<file path="src/rtl/mips_ctrl_pkg.sv">
// Shared encodings for the multicycle MIPS control path.
// Contents: FSM state enum, opcode and funct constants, ALU control codes,
// ALU operation classes used by the ALU decoder, and the alu_src_b / pc_src
// mux encodings.
package mips_ctrl_pkg;

  typedef enum logic [3:0] {
    S_FETCH   = 4'd0,
    S_DECODE  = 4'd1,
    S_MEMADR  = 4'd2,
    S_MEMRD   = 4'd3,
    S_MEMWB   = 4'd4,
    S_MEMWR   = 4'd5,
    S_RTYPEEX = 4'd6,
    S_RTYPEWB = 4'd7,
    S_BEQEX   = 4'd8,
    S_ADDIEX  = 4'd9,
    S_ADDIWB  = 4'd10,
    S_JEX     = 4'd11
  } state_t;

  localparam logic [5:0] OP_RTYPE = 6'h00;
  localparam logic [5:0] OP_LW    = 6'h23;
  localparam logic [5:0] OP_SW    = 6'h2b;
  localparam logic [5:0] OP_BEQ   = 6'h04;
  localparam logic [5:0] OP_ADDI  = 6'h08;
  localparam logic [5:0] OP_J     = 6'h02;

  localparam logic [5:0] FN_ADD = 6'h20;
  localparam logic [5:0] FN_SUB = 6'h22;
  localparam logic [5:0] FN_AND = 6'h24;
  localparam logic [5:0] FN_OR  = 6'h25;
  localparam logic [5:0] FN_SLT = 6'h2a;

  localparam logic [2:0] ALU_ADD = 3'b010;
  localparam logic [2:0] ALU_SUB = 3'b110;
  localparam logic [2:0] ALU_AND = 3'b000;
  localparam logic [2:0] ALU_OR  = 3'b001;
  localparam logic [2:0] ALU_SLT = 3'b111;

  // Operation class requested by the main FSM; FUNCT defers to the funct field.
  localparam logic [1:0] ALUOP_ADD   = 2'b00;
  localparam logic [1:0] ALUOP_SUB   = 2'b01;
  localparam logic [1:0] ALUOP_FUNCT = 2'b10;

  localparam logic [1:0] SRCB_REG     = 2'b00;
  localparam logic [1:0] SRCB_FOUR    = 2'b01;
  localparam logic [1:0] SRCB_IMM     = 2'b10;
  localparam logic [1:0] SRCB_IMM_SH2 = 2'b11;

  localparam logic [1:0] PCSRC_ALU    = 2'b00;
  localparam logic [1:0] PCSRC_ALUOUT = 2'b01;
  localparam logic [1:0] PCSRC_JUMP   = 2'b10;

endpackage

</file>
<file path="src/rtl/mips_alu_decoder.sv">
// Combinational ALU decoder, shared with the single-cycle control path.
// Ports:
//   alu_op      in  2 - operation class (ALUOP_ADD / ALUOP_SUB / ALUOP_FUNCT)
//   funct       in  6 - instruction[5:0]
//   alu_ctrl    out 3 - ALU operation code
//   funct_valid out 1 - funct is one of the supported R-type functions,
//                       independent of alu_op so it can be used at decode time
module mips_alu_decoder
  import mips_ctrl_pkg::*;
(
  input  logic [1:0] alu_op,
  input  logic [5:0] funct,
  output logic [2:0] alu_ctrl,
  output logic       funct_valid
);

  logic [2:0] funct_ctrl;

  always_comb begin
    funct_ctrl  = ALU_ADD;
    funct_valid = 1'b0;
    case (funct)
      FN_ADD: begin funct_ctrl = ALU_ADD; funct_valid = 1'b1; end
      FN_SUB: begin funct_ctrl = ALU_SUB; funct_valid = 1'b1; end
      FN_AND: begin funct_ctrl = ALU_AND; funct_valid = 1'b1; end
      FN_OR:  begin funct_ctrl = ALU_OR;  funct_valid = 1'b1; end
      FN_SLT: begin funct_ctrl = ALU_SLT; funct_valid = 1'b1; end
      default: ;
    endcase
  end

  always_comb begin
    case (alu_op)
      ALUOP_SUB:   alu_ctrl = ALU_SUB;
      ALUOP_FUNCT: alu_ctrl = funct_ctrl;
      default:     alu_ctrl = ALU_ADD;
    endcase
  end

endmodule

</file>
<file path="src/rtl/mips_multicycle_ctrl.sv">
// Main control FSM of the multicycle MIPS core: sequences fetch, decode,
// execute, memory and writeback for add/sub/and/or/slt, lw, sw, beq, addi, j.
// Outputs are Moore decodes of the state register, except pc_en (uses
// zero_flag in BEQEX), alu_ctrl (uses funct in RTYPEEX) and illegal (uses
// opcode/funct in DECODE, the first cycle they are valid).
// Ports:
//   clk, rst_n                - clock, async active-low reset
//   opcode, funct, zero_flag  - instruction fields and ALU zero result
//   iord, mem_write, ir_write - memory address select / write / IR load
//   reg_dst, mem_to_reg, reg_write - register file controls
//   alu_src_a, alu_src_b, alu_ctrl - ALU operand selects and operation
//   pc_src, pc_en             - next-PC select and PC load enable
//   instr_done, illegal       - last-state pulse / unsupported instruction pulse
//   state                     - current FSM state, for debug
module mips_multicycle_ctrl
  import mips_ctrl_pkg::*;
(
  input  logic       clk,
  input  logic       rst_n,
  input  logic [5:0] opcode,
  input  logic [5:0] funct,
  input  logic       zero_flag,
  output logic       iord,
  output logic       mem_write,
  output logic       ir_write,
  output logic       reg_dst,
  output logic       mem_to_reg,
  output logic       reg_write,
  output logic       alu_src_a,
  output logic [1:0] alu_src_b,
  output logic [2:0] alu_ctrl,
  output logic [1:0] pc_src,
  output logic       pc_en,
  output logic       instr_done,
  output logic       illegal,
  output logic [3:0] state
);

  state_t     state_q;
  state_t     state_d;
  logic [1:0] alu_op;
  logic [2:0] dec_ctrl;
  logic       funct_valid;
  logic       decode_illegal;

  // Un-gated strobes; reset masks them below.
  logic       pc_write;
  logic       branch;
  logic       ir_write_raw;
  logic       mem_write_raw;
  logic       reg_write_raw;
  logic       instr_done_raw;
  logic       alu_used;

  mips_alu_decoder u_alu_dec (
    .alu_op      (alu_op),
    .funct       (funct),
    .alu_ctrl    (dec_ctrl),
    .funct_valid (funct_valid)
  );

  // Next-state logic
  always_comb begin
    state_d        = S_FETCH;
    decode_illegal = 1'b0;
    case (state_q)
      S_FETCH:  state_d = S_DECODE;
      S_DECODE: begin
        case (opcode)
          OP_LW, OP_SW: state_d = S_MEMADR;
          OP_RTYPE: begin
            if (funct_valid) state_d = S_RTYPEEX;
            else             decode_illegal = 1'b1;
          end
          OP_BEQ:  state_d = S_BEQEX;
          OP_ADDI: state_d = S_ADDIEX;
          OP_J:    state_d = S_JEX;
          default: decode_illegal = 1'b1;
        endcase
      end
      S_MEMADR:  state_d = (opcode == OP_LW) ? S_MEMRD : S_MEMWR;
      S_MEMRD:   state_d = S_MEMWB;
      S_RTYPEEX: state_d = S_RTYPEWB;
      S_ADDIEX:  state_d = S_ADDIWB;
      default:   state_d = S_FETCH;
    endcase
  end

  always_ff @(posedge clk or negedge rst_n) begin
    if (!rst_n) state_q <= S_FETCH;
    else        state_q <= state_d;
  end

  // Moore output decode
  always_comb begin
    iord           = 1'b0;
    mem_write_raw  = 1'b0;
    ir_write_raw   = 1'b0;
    reg_dst        = 1'b0;
    mem_to_reg     = 1'b0;
    reg_write_raw  = 1'b0;
    alu_src_a      = 1'b0;
    alu_src_b      = SRCB_REG;
    alu_op         = ALUOP_ADD;
    alu_used       = 1'b0;
    pc_src         = PCSRC_ALU;
    pc_write       = 1'b0;
    branch         = 1'b0;
    instr_done_raw = 1'b0;
    case (state_q)
      S_FETCH: begin
        ir_write_raw = 1'b1;
        pc_write     = 1'b1;
        alu_src_b    = SRCB_FOUR;
        alu_used     = 1'b1;
      end
      S_DECODE: begin
        // Branch target precompute while the opcode is decoded.
        alu_src_b = SRCB_IMM_SH2;
        alu_used  = 1'b1;
      end
      S_MEMADR: begin
        alu_src_a = 1'b1;
        alu_src_b = SRCB_IMM;
        alu_used  = 1'b1;
      end
      S_MEMRD: iord = 1'b1;
      S_MEMWB: begin
        reg_write_raw  = 1'b1;
        mem_to_reg     = 1'b1;
        instr_done_raw = 1'b1;
      end
      S_MEMWR: begin
        iord           = 1'b1;
        mem_write_raw  = 1'b1;
        instr_done_raw = 1'b1;
      end
      S_RTYPEEX: begin
        alu_src_a = 1'b1;
        alu_op    = ALUOP_FUNCT;
        alu_used  = 1'b1;
      end
      S_RTYPEWB: begin
        reg_write_raw  = 1'b1;
        reg_dst        = 1'b1;
        instr_done_raw = 1'b1;
      end
      S_BEQEX: begin
        alu_src_a      = 1'b1;
        alu_op         = ALUOP_SUB;
        alu_used       = 1'b1;
        branch         = 1'b1;
        pc_src         = PCSRC_ALUOUT;
        instr_done_raw = 1'b1;
      end
      S_ADDIEX: begin
        alu_src_a = 1'b1;
        alu_src_b = SRCB_IMM;
        alu_used  = 1'b1;
      end
      S_ADDIWB: begin
        reg_write_raw  = 1'b1;
        instr_done_raw = 1'b1;
      end
      S_JEX: begin
        pc_src         = PCSRC_JUMP;
        pc_write       = 1'b1;
        instr_done_raw = 1'b1;
      end
      default: ;
    endcase
  end

  // States that do not drive the ALU report operation code 000.
  assign alu_ctrl = alu_used ? dec_ctrl : 3'b000;

  // Reset masks every strobe combinationally so an abandoned instruction
  // cannot leave a partial write behind.
  assign ir_write   = rst_n & ir_write_raw;
  assign mem_write  = rst_n & mem_write_raw;
  assign reg_write  = rst_n & reg_write_raw;
  assign instr_done = rst_n & instr_done_raw;
  assign pc_en      = rst_n & (pc_write | (branch & zero_flag));
  assign illegal    = rst_n & (state_q == S_DECODE) & decode_illegal;
  assign state      = state_q;

endmodule
</file>
<file path="config.mk">
export PLATFORM = asap7
export DESIGN_NAME = mips_multicycle_ctrl
export DESIGN_NICKNAME = d
export VERILOG_FILES = /design/src/rtl/mips_ctrl_pkg.sv /design/src/rtl/mips_alu_decoder.sv /design/src/rtl/mips_multicycle_ctrl.sv
export SDC_FILE = /design/constraint.sdc
export NUM_CORES = 1
export LEC_CHECK = 0
export BUFFER_PORTS_ARGS = -buffer_cell BUFx2_ASAP7_75t_R
export CAP_MARGIN = 20
export CORE_UTILIZATION = 40
export CORNER = BC
export CTS_BUF_LIST = BUFx16f_ASAP7_75t_R
export CTS_CLUSTER_DIAMETER = 40
export DETAILED_ROUTE_END_ITERATION = 6
export MAX_ROUTING_LAYER = M5
export PLACE_DENSITY = 0.67
export SYNTH_ARGS = -nofsm -noshare
export SYNTH_HDL_FRONTEND = slang
export SYNTH_SLANG_ARGS = --single-unit
</file>
<file path="constraint.sdc">
# times in ps, capacitances in fF
create_clock -name clk -period 190 [get_ports clk]
set_input_delay 28.5 -clock clk [delete_from_list [all_inputs] [get_ports clk]]
set_output_delay 28.5 -clock clk [all_outputs]
set_load 1 [all_outputs]
</file>
# Word level (Yosys, flattened, before mapping)
# Index checks and enable logic that the tools add are counted.
[op_classes]
add_sub_neg = 0
mul = 0
n_div = 0
order_cmp = 0
eq_ne = 23
shifts = 0
muxes = 25
n_bitwise = 9
reduce_logical = 12
[ops]
columns = ["cell", "count"]
rows = [
  ["6-bit equality test, second input constant", 7],
  ["4-bit case mux with 6 select lines", 1],
  ["4-bit case mux with 5 select lines", 1],
  ["4-bit by 3-bit equality test with 1-bit output, second input constant", 4],
  ["4-bit equality test, second input constant", 4],
  ["1-bit 2-to-1 mux", 14],
  ["3-bit case mux with 4 select lines", 1],
  ["6-bit OR reduction", 2],
  ["5-bit OR reduction", 2],
  ["3-bit 2-to-1 mux", 3],
  ["1-bit bitwise AND", 8],
  ["4-bit by 2-bit equality test with 1-bit output, second input constant", 2],
  ["2-bit case mux with 2 select lines", 2],
  ["2-bit OR reduction", 4],
  ["6-bit by 2-bit equality test with 1-bit output, second input constant", 1],
  ["6-bit by 3-bit equality test with 1-bit output, second input constant", 1],
  ["6-bit by 4-bit equality test with 1-bit output, second input constant", 1],
  ["6-bit logical NOT", 1],
  ["2-bit case mux with 3 select lines", 1],
  ["3-bit case mux with 2 select lines", 1],
  ["4-bit by 1-bit equality test with 1-bit output, second input constant", 1],
  ["4-bit logical NOT", 1],
  ["4-bit OR reduction", 1],
  ["3-bit OR reduction", 1],
  ["other kinds (4)", 4],
]
[word_totals]
reg_bits = 4
latch_bits = 0
mem_bits_rw = 0
rom_bits = 0
output_inout_bits = 21
word_cells = 70
mem_count = 0

# Depth between registers and ports, before layout
# Gate-level depths: netlist (run 1).
[depth]
depth_word = 7
depth_mapped = 6
ltp_nobuf = 5

# Modules after synthesis
# A second synthesis (run 1) with hierarchy kept.
[unflattened]
cells_unflattened = 94
area_unflattened_um2 = 9.885
[modules_own_cells]
columns = ["module", "n_inst", "cells_per_inst", "area_each_um2", "seq_area_each_um2"]
rows = [
  ["mips_multicycle_ctrl", 1, 76, 8.442, 1.516],
  ["mips_alu_decoder", 1, 18, 1.443, 0.000],
]

# Least setup slack after synthesis (run 1)
# No wires, ideal clock.
[synth_timing]
path_type = "flip-flop to output port"
startpoint = "reg state_q[3] (netlist: state[3])"
endpoint = "out illegal"
arrival_time_ps = 133.8
required_ps = 161.5
slack_ps = 27.7
stages_incl_launch_ff = 6
cell_sequence = "DFFASRHQNx1 -> BUFx3 -> AND3x1 -> BUFx4f -> AND4x1 -> AND3x1"
[synth_via]
elab_chain_len = 3
word_cells_on_any_way = 4
cone_classes = "eq/ne: 1; mux: 1; bitwise: 2"
[synth_lines]
columns = ["item", "line", "source"]
rows = [
  ["start, declared", "mips_multicycle_ctrl.sv:39", "state_t state_q;"],
  ["start signal, assigned", "mips_multicycle_ctrl.sv:91", "else state_q <= state_d;"],
  ["4-bit by 1-bit equality test with 1-bit output (*)", "mips_multicycle_ctrl.sv:66, mips_multicycle_ctrl.sv:184", ""],
  ["1-bit bitwise AND or 1-bit 2-to-1 mux (tied branches)", "mips_multicycle_ctrl.sv:184, mips_multicycle_ctrl.sv:66", ""],
  ["1-bit bitwise AND (*)", "mips_multicycle_ctrl.sv:184", "assign illegal = rst_n & (state_q == S_DECODE) & decode_illegal;"],
  ["end, declared", "mips_multicycle_ctrl.sv:35", "output logic illegal,"],
]
# Mark *: on every way between the ends. The rest lies on a longest branch, timed or not.

# Final worst setup path (run 1)
[layout_timing]
startpoint = "reg state_q[1] (netlist: state[1])"
endpoint = "out illegal"
# Same word-level chain as after synthesis.

==> results of run 1 <==
## cell usage after synthesis
master and instances:
AND3x1 13, AND2x2 10, INVx1 6, OA211x2 6
NAND2x1 5, NOR2x1 5, DFFASRHQNx1 4, OA21x2 4
AND4x1 3, AO21x1 3, BUFx4f 3, AO21x2 2
AOI21x1 2, BUFx3 2, OR3x1 2, AND5x1 1
AO22x1 1, AOI211x1 1, INVx2 1, INVx3 1
INVx5 1, OAI21x1 1, OR2x2 1, OR3x2 1
OR4x1 1, OR5x1 1, TIEHIx1 1, XNOR2x1 1
XOR2x2 1
## metrics by stage
step	cells	area, um2
after floorplan	87	9.17
after global placement	157	12.7
after detailed placement	157	12.7
after CTS	165	14.3
after global routing	165	14.5
final	165	14.5
## report_power, final
group | switching [W] | internal, W | total [W] | leakage, nW
logic | 0.0000993 | 0.000116 | 0.000215 | 9.18
clock network | 0.0000261 | 0.000143 | 0.000169 | 0.978
registers | 0.00000531 | 0.0000333 | 0.0000386 | 0.421
## layer usage
layer / global-route usage, % / up-vias
M5: 2.86 / 0
M1: - / 383
M7: - / -
M2: 13.3 / 464
M4: 2.69 / 18
M3: 14.2 / 63
M6: - / 0
## kinds of logic after synthesis
family          synth area share, %
xor+xnor                       3.71
flops                          16.8
other cells                   0.484
simple gates                   43.1
compound gates                 24.7
buf+inv                        11.3
## area by class of cell
cell class | instances | area share, %
multi-input combinational | 65 | 45.4
timing repair buffer | 46 | 26.1
sequential | 4 | 10.5
tap | 34 | 6.84
clock buffer | 3 | 6.64
inverter | 9 | 3.42
tie | 4 | 1.21
## how the worst min path moves through the flow
stage	to	cells after the start	slack [ps]
3_3_place_gp	state[3]$_DFF_PN0_	1	34
6_report	state[3]$_DFF_PN0_	1	3
3_5_place_dp	state[0]$_DFF_PN0_	1	34
5_1_grt	state[3]$_DFF_PN0_	1	3
2_1_floorplan	state[0]$_DFF_PN0_	0	12
4_1_cts	state[3]$_DFF_PN0_	1	3
## repair_timing
| item | CTS | global route |
|---|---|---|
| pin swaps | 2 | 2 |
| endpoints found under the setup margin | 9 | 9 |
| resized for setup | 3 | 7 |
| setup buffers | 5 | 0 |
==> summary.md, run 1 <==
| Metric | Value |
|---|---|
| Run status | finished with violations |
| Failing checks | setup timing |
| N_diodes | 0 |
| Number of global-route vias before repair | 963 |
| Clock Skew | 0.826 ps |
| WL/cell | 1.35 um |
| Half-perimeter wire length after placement | 184 um |
| Crit Path Category | register to primary output |
| Most frequent cells in the layout | BUFx2 (29), BUFx3 (14), AND3x1 (13) |
| Initial DRC Count | 13 |
| Post-synth top area cell | DFFASRHQNx1 |
| Seq cells post-synth | 4 |
| Final WS setup | -6.72 ps |
| # port buffers | 35 |
| R2R Path End | state[2]$_DFF_PN0_ |
| Req. time, crit path | 162 ps |
| Footprint of the multi-input gates | 6.58 um2 |
| Number of stages on the worst setup path | 5 |
| Pre-CTS setup slack | 14.7 ps |
| Die area | 45.6 um2 |
| DRC errors left | 0 |
| FP Rows | 17 |
| Crit-path cells | BUFx3 > AND3x1 > AND4x1 > AND3x1 > BUFx3 |
| 1st-pass router iterations | 2 |
| VDD IR max | 17.3 mV |
| Worst setup EP type | primary output |
| Crit-path max cell delay | 48 ps |
| Synth area leaders | DFFASRHQNx1 (17%), AND3x1 (13%), AND2x2 (9.7%), OA211x2 (7.7%), NAND2x1 (4.8%) |
| Layout cell share with drive strength beyond 1 | 59.5% |
| Hold slack | 3.10 ps |
| Reg area | 1.52 um2 |
| First-pass GRT wire length | 389 um |
| RSZ-0062 raised after global routing | yes |
| Mapped Area | 9.04 um2 |
| Area delta synth->final | 60.3% |
| Largest net degree at the start of global routing | 11 |
| Antenna Nets Post-Route | 0 |
| Mean Syn Cell Area | 0.108 um2 |
| All-Layer GR Usage | 8.84% |
| Vias per Instance | 5.62 |
| CTS Buffer Depth | 2 |
| Routed M3 length | 106 um |
| Yosys top cell area share | 16.8% |
| Flop2flop setup slack | 33 ps |
| DR WL M4 | 20 um |
| CTS Buf Count | 3 |
| Final RePlAce weighted congestion | 0.522 |
| H-tree depth | 1 |
| Final Hold Viols | 0 |
| Num Clock Sinks | 4 |
| CTS root buf | BUFx16f |
| DIE WIDTH | 6.75 um |
| Relative slew margins | 88.0% |
| Core area | 21.6 um2 |
| CTS tree | done |
| Filler cells | 122 |
| Reg clk slew, reported paths | 5 ps |
| Worst-skew pair later-pin latency | 26 ps |
| Final-report max-slew violation count | 0 |
| Initial Util | 41.9% |
| Die height | 6.75 um |
| PnR Total Power | 0.000423 W |
| Routed M2 length | 83 um |
| DR top layer | M5 |
| Max reg flops | 4 |
| Crit. Startpoint | state[1]$_DFF_PN0_ |
| Crit path time final | 197 ps |
| Pwr per Cell Area | 29200 nW/um2 |
| Sequential cell area fraction in the yosys report | 16.8% |
| Worst-Margin Slew | 38.5 ps |
| Post-cts hold buffer count | 0 |
| Peak Freq | 5080 MHz |
| Ys Warns | 1 |
| Worst hold path type | input port to asynchronous set/reset pin |
| Commonest non-fill, non-tap cell in the layout | BUFx2 |
| WP buf/inv | 2 |
| Fin util | 67.2% |
| Vias | 928 |
| CP max FO | 3 |
| Synth unique cells | 29 |
| Worst-case reg-to-reg path depth | 5 |
| Total Routed Length | 222 um |
| Critical R2R Launch | state[1]$_DFF_PN0_ |
| Crit-path leading delay family | simple AND/OR/NAND/NOR gates |
| Setup TNS | -15.8 ps |
| Layout Nets | 148 |
| Setup violators final | 5 |
| Tcrit/Tclk final | 104% |
| # IOs | 36 |
| Static Leak | 10.6 nW |
| Max-Cap Viols | 0 |
| Total grt overflow | 0 |
| Slowest-stage cell, CP | DFFASRHQNx1 |
| Cells after Synth | 84 |
| Arrival time of the worst setup path | 168 ps |
| CP endpoint | illegal |
| Worst setup SP type | register |
Note: power is estimated with default switching activity, not from simulation.
==> run 2, diff against run 1 <==
Settings changed: CORE_MARGIN set to 1.5, CTS_BUF_LIST BUFx16f_ASAP7_75t_R to not set.
==> run 2 against run 1 <==
Net effect: the flow still finishes with violations (setup timing); first-iteration DRC count up 77%; combinational power about the same; fmax increased by 3.1%; die area rose by 32%; clock-buffer cell count is the same; routed wire length grew 12%; critical path depth up 2; global-route usage down 2.3 points; highest routed layer unchanged.
==> summary.md, run 2 (synthesis results as in run 1) <==
| Metric | Value |
|---|---|
| VDD IR max | 7.66 mV |
| Worst-Margin Slew | 39.6 ps |
| Most frequent cells in the layout | BUFx2 (34), AND3x1 (13), BUFx3 (13) |
| WL/cell | 1.51 um |
| DRC errors left | 0 |
| Fin util | 63.4% |
| Worst setup SP type | register |
| Half-perimeter wire length after placement | 215 um |
| Worst-skew pair later-pin latency | 25 ps |
| Number of global-route vias before repair | 928 |
| Layout Nets | 148 |
| Switching Fraction | 41.4% |
| Peak Freq | 5240 MHz |
| Reg area | 1.52 um2 |
| Footprint of the multi-input gates | 6.58 um2 |
| Setup TNS | -0.791 ps |
| 1st-pass router iterations | 2 |
| Setup violators final | 1 |
| Pre-CTS setup slack | 13.1 ps |
| Clock network fraction of design power | 11.6% |
| Failing checks | setup timing |
| Final-report max-slew violation count | 0 |
| Initial Util | 41.9% |
| Crit-path max cell delay | 41 ps |
| Run status | finished with violations |
| Tcrit/Tclk final | 100% |
| Arrival time of the worst setup path | 162 ps |
| Pwr per Cell Area | 20800 nW/um2 |
| Filler cells | 145 |
| Crit-path cells | BUFx6f > INVx4 > AND3x1 > AO21x2 > NOR2x1 > AOI21x1 > BUFx3 |
| Finished Layout Cells | 165 |
| Vias | 920 |
| Dpl cells | 158 |
| Req. time, crit path | 162 ps |
| Reg clk slew, reported paths | 7 ps |
| N_diodes | 0 |
| Vias per Instance | 5.58 |
| Final WS setup | -0.791 ps |
| First-pass GRT wire length | 401 um |
| Crit path time final | 191 ps |
| Total Routed Length | 249 um |
| Crit Path Category | register to primary output |
| FP Rows | 17 |
| CTS Buffer Depth | 2 |
| Post-cts hold buffer count | 0 |
| CP max FO | 7 |
| DIE WIDTH | 7.75 um |
| Die height | 7.75 um |
| CTS root buf | BUFx2 |
| All-Layer GR Usage | 6.55% |
| Core area | 21.6 um2 |
| Layout cell share with drive strength beyond 1 | 59.5% |
| RSZ-0062 raised after global routing | yes |
| Worst setup EP type | primary output |
| CTS tree | done |
| Static Leak | 9.55 nW |
| Initial DRC Count | 23 |
| Worst hold path type | input port to asynchronous set/reset pin |
| Final Hold Viols | 0 |
| Max reg flops | 4 |
| PnR Total Power | 0.000284 W |
| Relative slew margins | 87.6% |
| CTS Buf Count | 3 |
| Max-Cap Viols | 0 |
| Commonest non-fill, non-tap cell in the layout | BUFx2 |
| Cell-internal power | 0.000167 W |
| NetSw | 0.000118 W |
| Total grt overflow | 0 |
| Num Clock Sinks | 4 |
| Antenna Nets Post-Route | 0 |
| Final RePlAce weighted congestion | 0.542 |
| Comb pwr share | 74.6% |
| # IOs | 36 |
| Clock Skew | 1.05 ps |
| # port buffers | 35 |
| Reg power frac | 13.7% |
| H-tree depth | 1 |
| Area delta synth->final | 51.3% |
| Slowest-stage cell, CP | DFFASRHQNx1 |
| Die area | 60.1 um2 |
| Largest net degree at the start of global routing | 11 |
==> run 2: changes by cell type in the layout (fill, tap and decap cells not counted) <==
cell,previous run,this run
BUFx16f,3,0
INVx4,0,1
BUFx6f,3,2
BUFx2,29,34
BUFx3,14,13
INVx3,1,0
==> run 2: critical path, delay by kind of cell, from the launching register on <==
family | cells | cell delay, ps
AND/OR/NAND/NOR | 2 | 29
buffers and inverters | 3 | 40
AO/OA/AOI/OAI | 2 | 25
flip-flops | 1 | 41
==> run 2: layout make-up <==
| type | instances | area share, % |
|---|---|---|
| timing repair buffer | 46 | 27.0 |
| inverter | 9 | 3.73 |
| tap | 34 | 7.25 |
| sequential | 4 | 11.1 |
| multi-input combinational | 65 | 48.1 |
| clock buffer | 3 | 1.60 |
| tie | 4 | 1.28 |
==> run 2: final timing paths <==
check	startpoint	to	slack, ps	cells after the start
hold reg to reg	state[2]$_DFF_PN0_	state[3]$_DFF_PN0_	69	3
setup / recovery	state[1]$_DFF_PN0_	alu_ctrl[1]	-0.8	7
hold / removal	rst_n	state[1]$_DFF_PN0_	2	1
min in group clk	opcode[2]	state[3]$_DFF_PN0_	42	4
setup reg to reg	state[1]$_DFF_PN0_	state[2]$_DFF_PN0_	41	5
max in group asynchronous	rst_n	state[2]$_DFF_PN0_	178	1
==> run 2: layer usage <==
layer	track usage, %	vias up	routed length (um)	part of all wire, %
M1	-	384	-	-
M2	10.3	458	89	36
M3	9.92	59	108	43
M4	1.80	19	29	12
M5	2.54	0	21	8.4
M6	-	0	0	0
M7	-	-	0	0
==> run 2: timing repair <==
action | CTS | global route
setup buffers | 2 | 2
endpoints found under the setup margin | 8 | 8
pin swaps | 1 | 2
gates resized for setup | 3 | 6
==> run 2: metrics by stage <==
| step | instance area, um2 | hold slack [ps] |
|---|---|---|
| final | 13.7 | 2.47 |
| after global routing | 13.7 | 2.66 |
| after CTS | 13.3 | 3.11 |
| after detailed placement | 12.8 | 33.7 |
| after global placement | 12.8 | 33.8 |
| after floorplan | 9.17 | 11.6 |
==> run 2: power by group through the flow <==
| stage | Clock (W) | Sequential, W | Combinational, W |
|---|---|---|---|
| CTS | 0.0000331 | 0.0000387 | 0.000203 |
| global placement | 0 | 0.0000400 | 0.000194 |
| global route | 0.0000349 | 0.0000392 | 0.000222 |
| detailed placement | 0 | 0.0000403 | 0.000194 |
| finish | 0.0000331 | 0.0000391 | 0.000212 |
| floorplan | 0 | 0.0000363 | 0.000141 |
==> run 3, diff against run 2 <==
Clock period 190 ps to 215 ps, I/O delays scaled along.
==> run 3 against run 2 <==
Net effect: the flow now finishes without violations; die area did not move; clock power fell by 12%; clock skew fell by 0.13 ps; worst hold slack improved by 4.8 ps; critical endpoint unchanged.
==> summary.md, run 3 (synthesis results as in run 1) <==
| Metric | Value |
|---|---|
| Run status | finished, final reports clean |
| DIE WIDTH | 7.75 um |
| Commonest non-fill, non-tap cell in the layout | BUFx2 |
| Crit Path Category | register to primary output |
| Worst setup SP type | register |
| Worst hold path type | input port to asynchronous set/reset pin |
| Pre-CTS setup slack | 27.2 ps |
| Worst-skew pair later-pin latency | 25 ps |
| Final Hold Viols | 0 |
| Clock network fraction of design power | 12.2% |
| Total grt overflow | 0 |
| Max-Cap Viols | 0 |
| Final RePlAce weighted congestion | 0.529 |
| H-tree depth | 1 |
| Vias | 914 |
| Total Routed Length | 239 um |
| Static Leak | 8.79 nW |
| Finished Layout Cells | 162 |
| PnR Total Power | 0.000238 W |
| 1st-pass router iterations | 2 |
| Cell-internal power | 0.000139 W |
| WP buf/inv | 2 |
| Dpl cells | 153 |
| Worst-Margin Slew | 42.7 ps |
| Largest net degree at the start of global routing | 11 |
| WL/cell | 1.48 um |
| N_diodes | 0 |
| Relative slew margins | 86.7% |
| Crit-path leading delay family | flip-flops |
| Reg power frac | 15.0% |
| Initial DRC Count | 32 |
| Comb pwr share | 72.8% |
| Initial Util | 41.9% |
| Clock Skew | 0.918 ps |
| Req. time, crit path | 183 ps |
| Dpl cell area | 12.4 um2 |
| Setup TNS | 0 ps |
| Number of global-route vias before repair | 895 |
| Pwr per Cell Area | 18100 nW/um2 |
| CTS tree | done |
| # IOs | 36 |
| Most frequent cells in the layout | BUFx2 (38), AND3x1 (13), AND2x2 (10) |
| Max reg flops | 4 |
| Arrival time of the worst setup path | 175 ps |
| Area delta synth->final | 45.6% |
| Worst setup EP type | primary output |
| Layout Nets | 145 |
| Post-cts hold buffer count | 0 |
| Peak Freq | 4830 MHz |
| Die area | 60.1 um2 |
| NetSw | 0.0000993 W |
| Antenna Nets Post-Route | 0 |
| Core area | 21.6 um2 |
| Reg clk slew, reported paths | 7 ps |
| Vias per Instance | 5.64 |
| Filler cells | 140 |
| Final WS setup | 7.98 ps |
| All-Layer GR Usage | 6.13% |
| Layout cell share with drive strength beyond 1 | 57.8% |
| RSZ-0062 raised after global routing | no |
| First-pass GRT wire length | 382 um |
| CTS Buf Count | 3 |
| Switching Fraction | 41.7% |
| Crit path time final | 207 ps |
| Tcrit/Tclk final | 96.3% |
| Slowest-stage cell, CP | DFFASRHQNx1 |
| CP max FO | 7 |
| Final-report max-slew violation count | 0 |
| # port buffers | 35 |
| Setup violators final | 0 |
| Half-perimeter wire length after placement | 202 um |
| DRC errors left | 0 |
| Die height | 7.75 um |
| Num Clock Sinks | 4 |
| Crit-path cells | INVx1 > AND2x2 > AO21x2 > NOR2x1 > AOI21x1 > BUFx2 |
| FP Rows | 17 |
| VDD IR max | 5.87 mV |
| CTS Buffer Depth | 2 |
| Finished Cell Area | 13.2 um2 |
| Crit-path max cell delay | 54 ps |
| CTS root buf | BUFx2 |
## run 3: cell types whose count changed in the layout (fill, tap and decap cells not counted)
| cell | change |
|---|---|
| BUFx3 | -6 |
| BUFx2 | +4 |
| AND2x2 | +1 |
| AND2x4 | -1 |
| BUFx6f | -1 |
| INVx3 | +1 |
| INVx4 | -1 |
| NAND2x1 | +1 |
| NAND2x2 | -1 |
## run 3: layer usage
metal	routed length (um)	share of wire, %	vias up	global-route usage [%]
M7	0	0	-	-
M6	0	0	0	-
M5	16	6.7	0	1.83
M4	22	9.2	18	1.80
M3	107	45	55	9.34
M2	93	39	464	9.97
M1	-	-	377	-
## run 3: path summary, 6_finish.rpt
kind | start | endpoint | slack [ps] | cells after the start
hold reg to reg | state[2]$_DFF_PN0_ | state[3]$_DFF_PN0_ | 66 | 2
setup reg to reg | state[1]$_DFF_PN0_ | state[1]$_DFF_PN0_ | 61 | 4
hold / removal | rst_n | state[0]$_DFF_PN0_ | 7 | 1
setup / recovery | state[3]$_DFF_PN0_ | alu_ctrl[1] | 8 | 6
max in group asynchronous | rst_n | state[3]$_DFF_PN0_ | 198 | 1
min in group clk | opcode[2] | state[3]$_DFF_PN0_ | 46 | 4
## run 3: per-stage QoR
step	hold WS, ps	utilization, %
CTS	6.63	59.0
floorplan	15.3	-
global route	6.68	61.1
global placement	37.4	57.3
detailed placement	37.4	57.3
finish	7.27	61.1
## run 3: power by group through the flow
| stage | Combinational, W | Sequential (W) | Clock, W |
|---|---|---|---|
| 2_1_floorplan | 0.000125 | 0.0000321 | 0 |
| 3_3_place_gp | 0.000144 | 0.0000494 | 0 |
| 3_5_place_dp | 0.000144 | 0.0000498 | 0 |
| 4_1_cts | 0.000167 | 0.0000369 | 0.0000294 |
| 5_1_grt | 0.000181 | 0.0000361 | 0.0000307 |
| 6_report | 0.000173 | 0.0000358 | 0.0000290 |
## run 3: final cells by class
| cell class | count | area [um2] | share of cell area [%] |
|---|---|---|---|
| inverter | 9 | 0.496 | 3.77 |
| tap | 34 | 0.991 | 7.53 |
| multi-input combinational | 65 | 6.46 | 49.1 |
| timing repair buffer | 43 | 3.31 | 25.1 |
| tie | 4 | 0.175 | 1.33 |
| sequential | 4 | 1.52 | 11.5 |
| clock buffer | 3 | 0.219 | 1.66 |
## run 3: timing repair
action | 4_1_cts | 5_1_grt
resized for setup | 0 | 0
setup buffers | 1 | 5
endpoints found under the setup margin | 1 | 6
